File: src/rtl/nic8_mem_arbiter.sv
// nic8_mem_arbiter: shares the nic8 RAM between the CPU (priority) and a host port with a starvation guard.
// Optional NIC8_ARB_HALT_EN adds host_halt/cpu_halted so the host can freeze the CPU outright.
module nic8_mem_arbiter #(
    parameter int ADDR_W     = 8,
    parameter int DATA_W     = 8,
    parameter int STARVE_MAX = 4
) (
    input  logic              clk,
    input  logic              rst_n,
    input  logic              cpu_req,
    input  logic              cpu_we,
    input  logic [ADDR_W-1:0] cpu_addr,
    input  logic [DATA_W-1:0] cpu_wdata,
    output logic [DATA_W-1:0] cpu_rdata,
    output logic              cpu_stall,
    input  logic              host_req,
    input  logic              host_we,
    input  logic [ADDR_W-1:0] host_addr,
    input  logic [DATA_W-1:0] host_wdata,
    output logic [DATA_W-1:0] host_rdata,
    output logic              host_ack,
    output logic [ADDR_W-1:0] ram_addr,
    output logic              ram_we,
    output logic [DATA_W-1:0] ram_wdata,
`ifdef NIC8_ARB_HALT_EN
    input  logic              host_halt,
    output logic              cpu_halted,
`endif
    input  logic [DATA_W-1:0] ram_rdata
);
    typedef enum logic [1:0] {IDLE = 2'd0, WAIT = 2'd1, ACK = 2'd2} state_t;
    state_t state;
    logic [3:0] starveCnt;
    logic halt, starved, hostGrant;
`ifdef NIC8_ARB_HALT_EN
    assign halt = host_halt;
`else
    assign halt = 1'b0;
`endif
    assign starved   = starveCnt == 4'(STARVE_MAX);
    // ACK ignores host_req so a request still held while its ack is visible is not serviced twice
    assign hostGrant = rst_n && state != ACK && host_req && (!cpu_req || starved || halt);
    assign cpu_stall = rst_n && ((hostGrant && cpu_req) || halt);
    assign ram_addr  = hostGrant ? host_addr : cpu_addr;
    assign ram_wdata = hostGrant ? host_wdata : cpu_wdata;
    assign ram_we    = hostGrant ? host_we : rst_n && cpu_req && cpu_we && !cpu_stall;
    assign cpu_rdata = ram_rdata;

    always_ff @(posedge clk) begin
        if (!rst_n) begin
            state      <= IDLE;
            starveCnt  <= 4'd0;
            host_ack   <= 1'b0;
            host_rdata <= '0;
        end else begin
            state     <= hostGrant ? ACK : (state != ACK && host_req) ? WAIT : IDLE;
            host_ack  <= hostGrant;
            starveCnt <= (hostGrant || !host_req) ? 4'd0 : starved ? starveCnt : starveCnt + 4'd1;
            if (hostGrant && !host_we)
                host_rdata <= ram_rdata;
        end
    end

`ifdef NIC8_ARB_HALT_EN
    always_ff @(posedge clk)
        cpu_halted <= rst_n && host_halt;
`endif
endmodule

File: config.mk
export PLATFORM = asap7
export DESIGN_NAME = nic8_mem_arbiter
export DESIGN_NICKNAME = d
export VERILOG_FILES = /design/src/rtl/nic8_mem_arbiter.sv
export SDC_FILE = /design/constraint.sdc
export NUM_CORES = 1
export LEC_CHECK = 0
export ABC_AREA = 0
export BUFFER_PORTS_ARGS = -buffer_cell BUFx2_ASAP7_75t_R
export CORE_ASPECT_RATIO = 1.2
export CORE_MARGIN = 2.5
export CORE_UTILIZATION = 42
export CORNER = BC
export CTS_CLUSTER_DIAMETER = 5
export DETAILED_ROUTE_END_ITERATION = 6
export GPL_ROUTABILITY_DRIVEN = 0
export PLACE_DENSITY = 0.81
export SKIP_CTS_REPAIR_TIMING = 1
export SLEW_MARGIN = 20
export SYNTH_ARGS = -nofsm -noshare
export SYNTH_HDL_FRONTEND = slang
export SYNTH_SLANG_ARGS = --single-unit
File: constraint.sdc
# times in ps, capacitances in fF
create_clock -name clk -period 330 [get_ports clk]
set_clock_uncertainty 15 [all_clocks]
set_input_delay 49.5 -clock clk [delete_from_list [all_inputs] [get_ports clk]]
set_output_delay 49.5 -clock clk [all_outputs]
set_load 1 [all_outputs]
==> Word level (Yosys, flattened, before mapping) <==
Index checks and enable logic that the tools add are counted.
{ "totals": {"reg_bits": 15, "input_bits": 46, "output_inout_bits": 35, "elab_cells": 32} }
{ "op_classes": {"n_addsub": 1, "n_eq_ne": 2, "muxes": 5, "n_bitwise": 1, "reduce_logical": 18} }
{ "op_table": {"columns": ["cell", "n"], "rows": [
  ["$mux W8", 2],
  ["$logic_and A1 B1 Y1", 10],
  ["$add A4 B1 Y4 const B", 1],
  ["$eq A4 B3 Y1 const B", 1],
  ["$logic_not A1 Y1", 4],
  ["$reduce_or A2 Y1", 2],
  ["$logic_or A1 B1 Y1", 2],
  ["$mux W1", 2],
  ["$mux W2", 1],
  ["$ne A2 B2 Y1 const B", 1],
  ["$not A1 Y1", 1]
]} }

==> Depth between registers and ports, before layout <==
Gate-level depths: netlist of run 1.
{ "logic_depth": {"depth_word": 9, "depth_mapped": 6, "ltp_nobuf": 4} }

==> Least setup slack after synthesis of run 1 <==
Ideal clock, no wire load.
{ "synth_timing": {"kind": "register -> output", "from": "reg starveCnt[1]", "to": "out ram_addr[2]", "arrival_time_ps": 146.4, "required_time_ps": 265.5, "slack_ps": 119.1, "path_stages_with_launch": 7, "n_path_buf": 2, "cell_sequence": "DFFHQNx1 -> AND2x4 -> AO31x2 -> BUFx6f -> BUFx3 -> AND3x1 -> AO21x2"} }
{ "synth_between": {"elab_chain_len": 4} }
{ "synth_lines": {"columns": ["item", "line", "source"], "rows": [
  ["start, declared", "33", "logic [3:0] starveCnt;"],
  ["start signal, assigned", "58", "starveCnt <= (hostGrant || !host_req) ? 4'd0 : starved ? starveCnt : starveCnt + 4'd1;"],
  ["$eq A4 B3 Y1", "40", "assign starved = starveCnt == 4'(STARVE_MAX);"],
  ["$logic_or A1 B1 Y1", "42", "assign hostGrant = rst_n && state != ACK && host_req && (!cpu_req || starved || halt);"],
  ["$logic_and A1 B1 Y1", "42", null],
  ["$mux W8", "44", "assign ram_addr = hostGrant ? host_addr : cpu_addr;"],
  ["end, declared", "22", "output logic [ADDR_W-1:0] ram_addr,"]
]} }
No other way between the ends.

==> Worst setup path after layout of run 1 <==
{ "layout_timing": {"from": "reg starveCnt[1]", "to": "out ram_wdata[2]"} }
{ "layout_between": {"elab_chain_len": 4} }
{ "layout_lines": {"columns": ["item", "line", "source"], "rows": [
  ["$eq A4 B3 Y1", "40", null],
  ["$logic_or A1 B1 Y1", "42", null],
  ["$logic_and A1 B1 Y1", "42", null],
  ["$mux W8", "45", "assign ram_wdata = hostGrant ? host_wdata : cpu_wdata;"],
  ["end, declared", "24", "output logic [DATA_W-1:0] ram_wdata,"]
]} }
No other way between the ends.

==> results of run 1 <==
## cells by family (layout without fill, tap and decap cells)
family,after synthesis,after routing,share of synthesized area [%]
buf+inv,31,99,16.61
simple gates,30,30,21.86
flops,14,14,30.60
xor+xnor,2,2,2.404
compound gates,37,37,28.52
## worst max-delay path, cell delays in order (launching register included)
cell and delay (ps):
DFFHQNx1 49, AND2x4 22, AO31x2 40, NAND2x2 48, AO21x2 25, BUFx2 14
## worst max path at each step
stage / startpoint / to / cells past startpoint
after floorplan: starveCnt[1]$_SDFFE_PP0N_ / ram_addr[2] / 6
after global placement: rst_n / ram_addr[5] / 6
after detailed placement: rst_n / ram_wdata[2] / 6
after CTS: starveCnt[1]$_SDFFE_PP0N_ / ram_addr[5] / 5
after global routing: starveCnt[1]$_SDFFE_PP0N_ / ram_addr[6] / 5
final: starveCnt[1]$_SDFFE_PP0N_ / ram_wdata[2] / 5
## through the flow
step | util (%) | hold WS, ps | instance area (um2)
2_1_floorplan | - | 33.16 | 13.34
3_3_place_gp | 62.67 | 34.84 | 18.90
3_5_place_dp | 62.67 | 35.64 | 18.90
4_1_cts | 63.78 | 22.17 | 19.23
5_1_grt | 63.78 | 21.44 | 19.23
6_report | 63.78 | 22.69 | 19.23
## cells in the final DEF, fill, tap and decap left out
| cell | Yosys | routed |
|---|---|---|
| AND2x4 | 2 | 2 |
| AND3x1 | 21 | 21 |
| AND4x2 | 2 | 2 |
| AO21x1 | 17 | 17 |
| AO21x2 | 8 | 8 |
| AO31x2 | 1 | 1 |
| BUFx2 | 9 | 83 |
| BUFx4f | 0 | 1 |
| DFFHQNx1 | 14 | 14 |
| INVx1 | 15 | 15 |
| NAND2x1 | 1 | 1 |
| NAND2x2 | 2 | 2 |
| NOR2x1 | 1 | 1 |
| OA211x2 | 9 | 9 |
| OA21x2 | 1 | 1 |
| OAI21x1 | 1 | 1 |
| OR3x1 | 1 | 1 |
| XOR2x2 | 2 | 2 |
## registers in the layout (all words and copies together), names as in the netlist
| name | flops |
|---|---|
| host_rdata | 8 |
| starveCnt | 4 |
| state | 2 |
## final cells by class
type | count | area [um2]
Fill cell | 165 | 10.92
Clock buffer | 4 | 0.3353
Timing Repair Buffer | 80 | 5.832
Sequential cell | 14 | 4.082
Tap cell | 44 | 1.283
Multi-Input combinational cell | 69 | 7.042
Inverter | 15 | 0.6561
## routing by layer
| metal | vias to the layer above | GRT usage, % | routed length, um |
|---|---|---|---|
| M7 | - | 0 | 0 |
| M6 | 0 | 0 | 0 |
| M5 | 0 | 3.755 | 63 |
| M4 | 33 | 7.676 | 134 |
| M3 | 123 | 7.402 | 161 |
| M2 | 600 | 7.022 | 124 |
| M1 | 519 | - | - |
## cell usage after synthesis
master / instances
NAND2x2: 2
OAI21x1: 1
AO21x2: 8
AO31x2: 1
NOR2x1: 1
OA211x2: 9
BUFx2: 9
XOR2x2: 2
BUFx6f: 5
OR3x1: 1
OA21x2: 1
DFFHQNx1: 14
INVx1: 15
AND3x1: 21
NAND2x1: 1
AND2x4: 2
AND4x2: 2
BUFx3: 2
AO21x1: 17
## power by group
part | internal (mW) | switching, mW | total [mW]
Sequential | 0.0663 | 0.00134 | 0.0677
Clock | 0.0195 | 0.0213 | 0.0409
Combinational | 0.0286 | 0.0203 | 0.0489
Total | 0.114 | 0.0430 | 0.157
==> summary.txt, run 1 <==
Synth
  – Area share of the largest cell type after synthesis: 30.60%
  – Synth area leader: DFFHQNx1
  – Synth Cell Area: between 10 and 15 um2
  – Mapped Nets: 160
  – Yosys Warn Count: 1
  – Avg Cell Area, Syn: ~0.12 um2
  – Synth top area cells: DFFHQNx1, AND3x1, AO21x1
  – Netlist cell types: 19
  – Number of synthesized register bits: 14
  – Sequential share of the synthesized area: 30.60%
  – Synthesized instance count: roughly 110

Timing
  – Unrepaired setup endpoints after global routing: no
  – Final Cycle Share: roughly 92%
  – Fin worst setup slack: approximately 28 ps
  – Final Hold Violating Endpoints: 0
  – Fmax: ~3300 MHz
  – Tmin final: about 300 ps
  – Final setup viols: 0
  – Max transition margin: 74.31%
  – Fin Setup TNS: 0 ps
  – Pins Over Slew Limit: 0
  – Worst-Margin Slew: just over 80 ps

Outcome
  – Status: complete, no violations

Floorplanning
  – Chip height: between 10 and 15 um
  – Rows: 22
  – Die Wd: around 10 um
  – Core Box Area: ~30 um2
  – Die footprint: ~110 um2
  – I/O pin total: a little over 80
  – Effective utilization at floorplan: around 44%

Detailed routing
  – Routed WL per cell: 2.142 um
  – Vias per cell: about 5.6
  – Routed vias: 1275
  – Drt initial violations: 52
  – Drt pass-1 iters: 3
  – Drt total wl: slightly below 500 um
  – DRC viols: 0
  – Antenna viol nets, final: 0

CTS
  – Longest Clk Path Bufs: 2
  – CTS tree: done
  – Total CTS buffers: 3
  – Reg clk slew, reported paths: about 19 ps
  – Clk sinks: 14
  – Root Driver: BUFx2
  – H-tree Lvls: 1
  – Worst skew pair latency: approximately 32 ps

Pwr
  – Lkg Pwr: around 12 nW
  – Power per cell area: 8188 nW/um2
  – Worst VDD drop: between 3 and 4 mV
  – Tot Pwr: 0.1575 mW

Min path
  – Hold Startpoint: ram_rdata[3]
  – Hold Path Stages: 2
  – Hold Path Class: input pin to flip-flop
  – Hold Path Sink: host_rdata[3]$_SDFFE_PN0P_

GRT
  – Vias in the first global route: between 1000 and 1500
  – First-pass GRT wire length: 702 um
  – GR Util All Layers: 5.041%
  – GRT overflow: 0
  – Largest net degree at the start of global routing: 30

Setup path
  – CP max FO: 29
  – Setup Crit Path Kind: flip-flop to output pin
  – Worst setup EP type: output pin
  – Req. time, crit path: about 270 ps
  – Worst R2R Start: starveCnt[1]$_SDFFE_PP0N_
  – R2R setup slack: 111 ps
  – R2R Path End: starveCnt[2]$_SDFFE_PP0N_
  – Worst EP arrival: 238 ps
  – Worst R2R Path Depth: 4
  – CP startpoint kind: flip-flop

Final layout
  – Finished Layout Cells: approximately 230
  – Area Overhead vs Synth: 44.15%
  – Share of layout cells above drive strength 1: 60.99%
  – N_diodes: 0
  – Fin nets: 229

Placement
  – Post-Place Worst Slack: around 63 ps
  – PortBufs: 80
  – Inst Count DP: about 220
  – Dpl hpwl: around 430 um

Run
  – Max cap viols: 0
Power figures use the tool's default switching activity.
==> run 2, diff against run 1 <==
--- a/config.mk
+++ b/config.mk
@@ -5,7 +5,7 @@
 export SDC_FILE = /design/constraint.sdc
 export NUM_CORES = 1
 export LEC_CHECK = 0
-export ABC_AREA = 0
+export ABC_AREA = 1
 export BUFFER_PORTS_ARGS = -buffer_cell BUFx2_ASAP7_75t_R
 export CORE_ASPECT_RATIO = 1.2
 export CORE_MARGIN = 2.5
@@ -14,7 +14,7 @@
 export CTS_CLUSTER_DIAMETER = 5
 export DETAILED_ROUTE_END_ITERATION = 6
 export GPL_ROUTABILITY_DRIVEN = 0
-export PLACE_DENSITY = 0.81
+export PLACE_DENSITY = 0.8
 export SKIP_CTS_REPAIR_TIMING = 1
 export SLEW_MARGIN = 20
 export SYNTH_ARGS = -nofsm -noshare
==> run 2 against run 1 <==
Die area rose by 1.9%. Highest routed layer unchanged. Synthesized area rose by 3.5%. First-iteration DRC count fell by 25%.
==> summary.txt, run 2 <==
Outcome
  – Status: complete, no violations (unchanged)

Timing
  – Final Cycle Share: 86.72% (was 91.55%)
  – Final Hold Violating Endpoints: 0 (unchanged)
  – Fin Setup TNS: 0 ps (unchanged)
  – Tmin final: 286.2 ps (was 302.1 ps)
  – Worst-Margin Slew: 74.80 ps (was 82.20 ps)
  – Fmax: 3494 MHz (was 3310 MHz)
  – Final setup viols: 0 (unchanged)
  – Fin worst setup slack: 43.81 ps (was 27.88 ps)
  – Unrepaired setup endpoints after global routing: no (unchanged)
  – Pins Over Slew Limit: 0 (unchanged)
  – Max transition margin: 76.63% (was 74.31%)

Pwr
  – Lkg Pwr: 11.25 nW (was 11.71 nW)
  – Worst VDD drop: 3.664 mV (was 3.413 mV)
  – Power per cell area: 7946 nW/um2 (was 8188 nW/um2)

Final layout
  – FILL cells: 188 (was 165)
  – Most common cell after layout, fill and taps aside: BUFx2 (unchanged)
  – Max reg flops: 8 (unchanged)
  – Util after Layout: 64.87% (was 63.78%)
  – Share of layout cells above drive strength 1: 46.67% (was 60.99%)
  – Fin nets: 242 (was 229)
  – Most flop-heavy register: host_rdata (unchanged)
  – N_diodes: 0 (unchanged)
  – Largest regs: host_rdata x8, starveCnt x4, state x2 (unchanged)
  – Most frequent cells in the layout: BUFx2, AND3x1, NOR2x1, AO21x1, INVx1 (was BUFx2, AND3x1, AO21x1, INVx1, DFFHQNx1)
  – Area Overhead vs Synth: 44.67% (was 44.15%)

Setup path
  – Worst R2R Start: state[0]$_SDFF_PP0_ (was starveCnt[1]$_SDFFE_PP0N_)
  – Slowest cell on crit path: NAND2x2 (was DFFHQNx1)
  – Max incr delay on CP: 47 ps (was 49 ps)
  – Worst setup EP type: output pin (unchanged)
  – Worst EP arrival: 222 ps (was 238 ps)
  – Worst R2R Path Depth: 7 (was 4)
  – Crit path cell chain: BUFx2 > NAND2x2 > NOR2x2 > NAND2x2 > NOR2x1 > AO21x1 > BUFx2 (was AND2x4 > AO31x2 > NAND2x2 > AO21x2 > BUFx2)
  – Worst path top cell family by delay: simple AND/OR/NAND/NOR gates (unchanged)
  – Req. time, crit path: 266 ps (about the same)
  – CP bufs+invs: 2 (was 1)
  – CP startpoint kind: input pin (was flip-flop)
  – CP max FO: 24 (was 29)
  – R2R Path End: host_rdata[4]$_SDFFE_PN0P_ (was starveCnt[2]$_SDFFE_PP0N_)
  – Setup Crit Path Kind: input pin to output pin (was flip-flop to output pin)
  – R2R setup slack: 122 ps (was 111 ps)

Placement
  – PortBufs: 80 (unchanged)
  – Post-Place Worst Slack: 43.80 ps (was 63.16 ps)
  – Dpl hpwl: 425.1 um (was 432.1 um)

Synth
  – Synth cell count leaders: AND3x1, NOR2x1, AO21x1, INVx1, DFFHQNx1 (was AND3x1, AO21x1, INVx1, DFFHQNx1)
  – Most frequent cell after synthesis: AND3x1 (unchanged)
  – Number of synthesized register bits: 14 (unchanged)
  – Mapped Nets: 170 (was 160)
  – Synth area leader: DFFHQNx1 (unchanged)
  – Synth Cell Area: 13.81 um2 (was 13.34 um2)
  – Synth Flop Type: DFFHQNx1 (unchanged)
  – Netlist cell types: 17 (was 19)
  – Yosys Warn Count: 1 (unchanged)
  – Synth top area cells: DFFHQNx1, AND3x1, NOR2x1 (was DFFHQNx1, AND3x1, AO21x1)
  – Area share of the largest cell type after synthesis: 29.57% (was 30.60%)
  – Sequential share of the synthesized area: 29.57% (was 30.60%)
  – Synthesized instance count: 124 (was 114)
  – Asr flop ratio synth: 0% (unchanged)
  – Avg Cell Area, Syn: 0.1113 um2 (was 0.1170 um2)

Floorplanning
  – Rows: 22 (unchanged)
  – Die Wd: 10.23 um (was 10.14 um)
  – Core Box Area: 30.79 um2 (was 30.15 um2)
  – Effective utilization at floorplan: 44.84% (was 44.25%)
  – Die footprint: 115.5 um2 (was 113.3 um2)
  – I/O pin total: 81 (unchanged)
  – Chip height: 11.28 um (was 11.17 um)

CTS
  – H-tree Lvls: 1 (unchanged)
  – Worst skew pair latency: 31 ps (was 32 ps)
  – Longest Clk Path Bufs: 2 (unchanged)
  – Total CTS buffers: 3 (unchanged)
  – CTS tree: done (unchanged)
  – Reg clk slew, reported paths: 19 ps (about the same)
  – Clk sinks: 14 (unchanged)
  – Root Driver: BUFx2 (unchanged)

Min path
  – Hold Path Sink: host_rdata[3]$_SDFFE_PN0P_ (unchanged)
  – Hold Startpoint: ram_rdata[3] (unchanged)
  – Hold Path Class: input pin to flip-flop (unchanged)
  – Hold Path Stages: 3 (was 2)

Detailed routing
  – Drt initial violations: 39 (was 52)
  – Drt pass-1 iters: 2 (was 3)
  – Routed vias: 1300 (was 1275)
  – Routed length on M4: 98 um (was 134 um)
  – M3 routed WL: 179 um (was 161 um)
  – Drt total wl: 464 um (was 484 um)
  – DRC viols: 0 (unchanged)
  – Vias per cell: 5.439 (was 5.642)
  – Wl on M2: 119 um (was 124 um)
  – Antenna viol nets, final: 0 (unchanged)
  – Routed WL per cell: 1.941 um (was 2.142 um)

Run
  – Max cap viols: 0 (unchanged)

GRT
  – Largest net degree at the start of global routing: 25 (was 30)
  – Vias in the first global route: 1364 (was 1343)
  – First-pass GRT wire length: 685 um (was 702 um)
  – GRT overflow: 0 (unchanged)
  – GR Util All Layers: 4.875% (was 5.041%)
## run 2: cell count changes after synthesis, sizes merged, moves of 2 or more
cell   change
BUF        -2
OA211      -9
OAI21      +8
INV        +2
AO21       -8
NAND2      +4
NOR2      +20
AND2       -2
## run 2: worst max-delay path by stage
stage          slack, ps     endpoint  cells past startpoint   from
2_1_floorplan        112  ram_addr[2]                      7  rst_n
4_1_cts               43       ram_we                      7  rst_n
5_1_grt               34       ram_we                      7  rst_n
6_report              44       ram_we                      7  rst_n
3_3_place_gp          47       ram_we                      7  rst_n
3_5_place_dp          44       ram_we                      7  rst_n
## run 2: per-stage QoR
stage,cell area [um2],cells,total power [mW],hold slack (ps)
final,19.97,239,0.1587,16.86
after global routing,19.97,239,0.1637,15.89
after CTS,19.97,239,0.1597,16.24
after detailed placement,19.64,235,0.1204,30.62
after global placement,19.64,235,0.1199,30.07
after floorplan,13.81,124,0.09823,28.82
## run 2: power breakdown
part | internal (mW) | total, mW | switching, mW
Clock | 0.0196 | 0.0414 | 0.0218
Combinational | 0.0266 | 0.0501 | 0.0234
Sequential | 0.0663 | 0.0673 | 0.000964
## run 2: logic make-up after synthesis
| family | synth area share (%) |
|---|---|
| compound gates | 18.37 |
| xor+xnor | 1.162 |
| buf+inv | 15.42 |
| flops | 29.57 |
| simple gates | 35.48 |
## run 2: layout make-up
cell class                      instances  area (um2)  area share (%)
Sequential cell                        14       4.082           20.44
Tap cell                               44       1.283           6.423
Inverter                               17      0.7582           3.796
Clock buffer                            4      0.3353           1.679
Timing Repair Buffer                   81       5.919           29.64
Multi-Input combinational cell         79       7.596           38.03
## run 2: metal layers
metal	vias to the layer above	track usage [%]	part of all wire, %
M1	535	-	-
M6	0	0	0
M5	0	4.063	14
M3	107	8.457	39
M4	44	5.580	21
M2	614	6.477	26
M7	-	0	0
## run 2: worst register-to-register path, stage by stage, from the launching register on
cell and delay, ps:
DFFHQNx1 38, INVx1 8, NOR2x1 11, NOR2x2 26, NAND2x2 49, NOR2x2 34, NOR2x1 16, NOR2x1 11
==> run 3, diff against run 2 <==
==> constraint.sdc (replaced) <==
# times in ps, capacitances in fF
create_clock -name clk -period 310 [get_ports clk]
set_clock_uncertainty 15 [all_clocks]
set_input_delay 15.5 -clock clk [delete_from_list [all_inputs] [get_ports clk]]
set_output_delay 15.5 -clock clk [all_outputs]
set_load 1 [all_outputs]
==> run 3 against run 2 <==
First-iteration DRC count down 26%. Flip-flop and latch count unchanged. Final area up 9.5%. Global-route usage about the same. Critical endpoint unchanged. Register-to-register slack worse by 31 ps. Via count up 9.2%. Non-clock buffer count up 26. Sequential power up 6.5%.
==> summary.txt, run 3 (synthesis gave the netlist of run 2 again) <==
Setup path
  – Worst R2R Path Depth: 8 (was 7)
  – R2R setup slack: 91 ps (was 122 ps)
  – Req. time, crit path: 280 ps (was 266 ps)
  – CP endpoint: ram_we (unchanged)
  – Worst setup EP type: output pin (unchanged)
  – CP max FO: 24 (unchanged)
  – Slowest cell on crit path: DFFHQNx1 (was NAND2x2)
  – Worst EP arrival: 223 ps (was 222 ps)
  – Worst R2R Start: starveCnt[2]$_SDFFE_PP0N_ (was state[0]$_SDFF_PP0_)
  – R2R Path End: host_rdata[3]$_SDFFE_PN0P_ (was host_rdata[4]$_SDFFE_PN0P_)
  – Critical Path Start: starveCnt[2]$_SDFFE_PP0N_ (was rst_n)
  – Setup Crit Path Kind: flip-flop to output pin (was input pin to output pin)
  – CP startpoint kind: flip-flop (was input pin)
  – Crit path cell chain: INVx2 > NAND2x1 > OAI21x1 > BUFx3 > NAND2x2 > NOR2x1 > AO21x1 > BUFx2 (was BUFx2 > NAND2x2 > NOR2x2 > NAND2x2 > NOR2x1 > AO21x1 > BUFx2)
  – Max incr delay on CP: 45 ps (was 47 ps)

Detailed routing
  – Routed length on M4: 97 um (was 98 um)
  – Drt total wl: 502 um (was 464 um)
  – Drt pass-1 iters: 4 (was 2)
  – Wl on M2: 130 um (was 119 um)
  – M3 routed WL: 189 um (was 179 um)
  – Routed WL per cell: 1.894 um (was 1.941 um)
  – DRC viols: 0 (unchanged)
  – Routed vias: 1420 (was 1300)
  – Antenna viol nets, final: 0 (unchanged)
  – Vias per cell: 5.358 (was 5.439)
  – Drt initial violations: 29 (was 39)

CTS
  – Clk sinks: 14 (unchanged)
  – Longest Clk Path Bufs: 2 (unchanged)
  – Worst skew pair latency: 31 ps (about the same)
  – Total CTS buffers: 3 (unchanged)
  – CTS tree: done (unchanged)
  – H-tree Lvls: 1 (unchanged)
  – Root Driver: BUFx2 (unchanged)
  – Reg clk slew, reported paths: 19 ps (about the same)

Floorplanning
  – Core Box Area: 30.79 um2 (unchanged)
  – Chip height: 11.28 um (unchanged)
  – Die footprint: 115.5 um2 (unchanged)
  – I/O pin total: 81 (unchanged)
  – Rows: 22 (unchanged)
  – Die Wd: 10.23 um (unchanged)
  – Effective utilization at floorplan: 44.84% (unchanged)

Timing
  – Unrepaired setup endpoints after global routing: no (unchanged)
  – Final setup viols: 0 (unchanged)
  – Worst-Margin Slew: 74.15 ps (was 74.80 ps)
  – Max transition margin: 76.83% (was 76.63%)
  – Fin Setup TNS: 0 ps (unchanged)
  – Fmax: between 3000 and 4000 MHz
  – Pins Over Slew Limit: 0 (unchanged)
  – Fin worst setup slack: 56.90 ps (was 43.81 ps)
  – Final Hold Violating Endpoints: 0 (unchanged)
  – Tmin final: between 200 and 300 ps
  – Final Cycle Share: roughly 82%

Final layout
  – Most frequent cells in the layout: BUFx2, AND3x1, NOR2x1, AO21x1, INVx1 (unchanged)
  – Design area: 21.87 um2 (was 19.97 um2)
  – Max reg flops: 8 (unchanged)
  – N_diodes: 0 (unchanged)
  – Area Overhead vs Synth: 58.40% (was 44.67%)
  – Share of layout cells above drive strength 1: 52.94% (was 46.67%)
  – Largest regs: host_rdata x8, starveCnt x4, state x2 (unchanged)
  – Finished Layout Cells: 265 (was 239)
  – Most common cell after layout, fill and taps aside: BUFx2 (unchanged)
  – Most flop-heavy register: host_rdata (unchanged)
  – Fin nets: 268 (was 242)

Outcome
  – Status: complete, no violations (unchanged)

GRT
  – Largest net degree at the start of global routing: 25 (unchanged)
  – First-pass GRT wire length: 678 um (was 685 um)
  – GR Util All Layers: 4.882% (was 4.875%)
  – Vias in the first global route: 1329 (was 1364)
  – GRT overflow: 0 (unchanged)

Run
  – Max cap viols: 0 (unchanged)

Placement
  – Post-Place Worst Slack: 83.47 ps (was 43.80 ps)
  – Dpl hpwl: 425.3 um (was 425.1 um)
  – Post-Place Cell Area: 19.64 um2 (unchanged)
  – Inst Count DP: 235 (unchanged)
  – PortBufs: 80 (unchanged)

Pwr
  – Lkg Pwr: 12.38 nW (was 11.25 nW)
  – Power per cell area: 8080 nW/um2 (was 7946 nW/um2)
  – Worst VDD drop: 3.895 mV (was 3.664 mV)

Min path
  – Hold Path Class: input pin to flip-flop (unchanged)
  – Hold Path Stages: 4 (was 3)
  – Hold Startpoint: host_we (was ram_rdata[3])
-- run 3: cell types whose count changed in the layout (fill, tap and decap cells not counted) --
cell and change:
BUFx2 +26
-- run 3: final cells by class --
cell class | instances | area [um2]
flip-flops and latches | 14 | 4.082
clock buffers | 4 | 0.3353
repair buffers | 107 | 7.815
multi-input cells | 79 | 7.596
fillers | 183 | 8.923
inverters | 17 | 0.7582
well taps | 44 | 1.283
-- run 3: power by group --
part	internal [mW]	switching [mW]	total, mW
clock	0.0208	0.0232	0.0440
sequential	0.0706	0.00108	0.0717
combinational	0.0340	0.0271	0.0611
-- run 3: critical path, delay by kind of cell, from the launching register on --
kind	cells	cell delay [ps]
and+or+nand+nor	3	66
buffers and inverters	3	49
AOI/OAI and AO/OA	2	26
DFF	1	45
-- run 3: per-stage QoR --
stage	hold slack, ps	utilization (%)	power (mW)
final	0.6374	71.02	0.1767
after global routing	0.3690	71.02	0.1824
after CTS	-18.14	64.87	0.1702
after detailed placement	18.59	63.78	0.1283
after global placement	18.07	63.78	0.1276
after floorplan	1.042	-	0.1046
-- run 3: layer usage --
metal	vias up	part of all wire, %	GRT usage (%)
M1	587	-	-
M2	668	26	6.549
M3	115	38	7.420
M4	50	19	5.688
M5	0	17	5.310
M6	0	0	0
M7	-	0	0
-- run 3: worst min-delay path by stage --
stage	endpoint	slack, ps
finish	host_rdata[6]$_SDFFE_PN0P_	0.6
global route	host_rdata[4]$_SDFFE_PN0P_	0.4
global placement	host_rdata[6]$_SDFFE_PN0P_	18
detailed placement	host_rdata[6]$_SDFFE_PN0P_	19
CTS	host_rdata[6]$_SDFFE_PN0P_	-18
floorplan	state[0]$_SDFF_PP0_	1
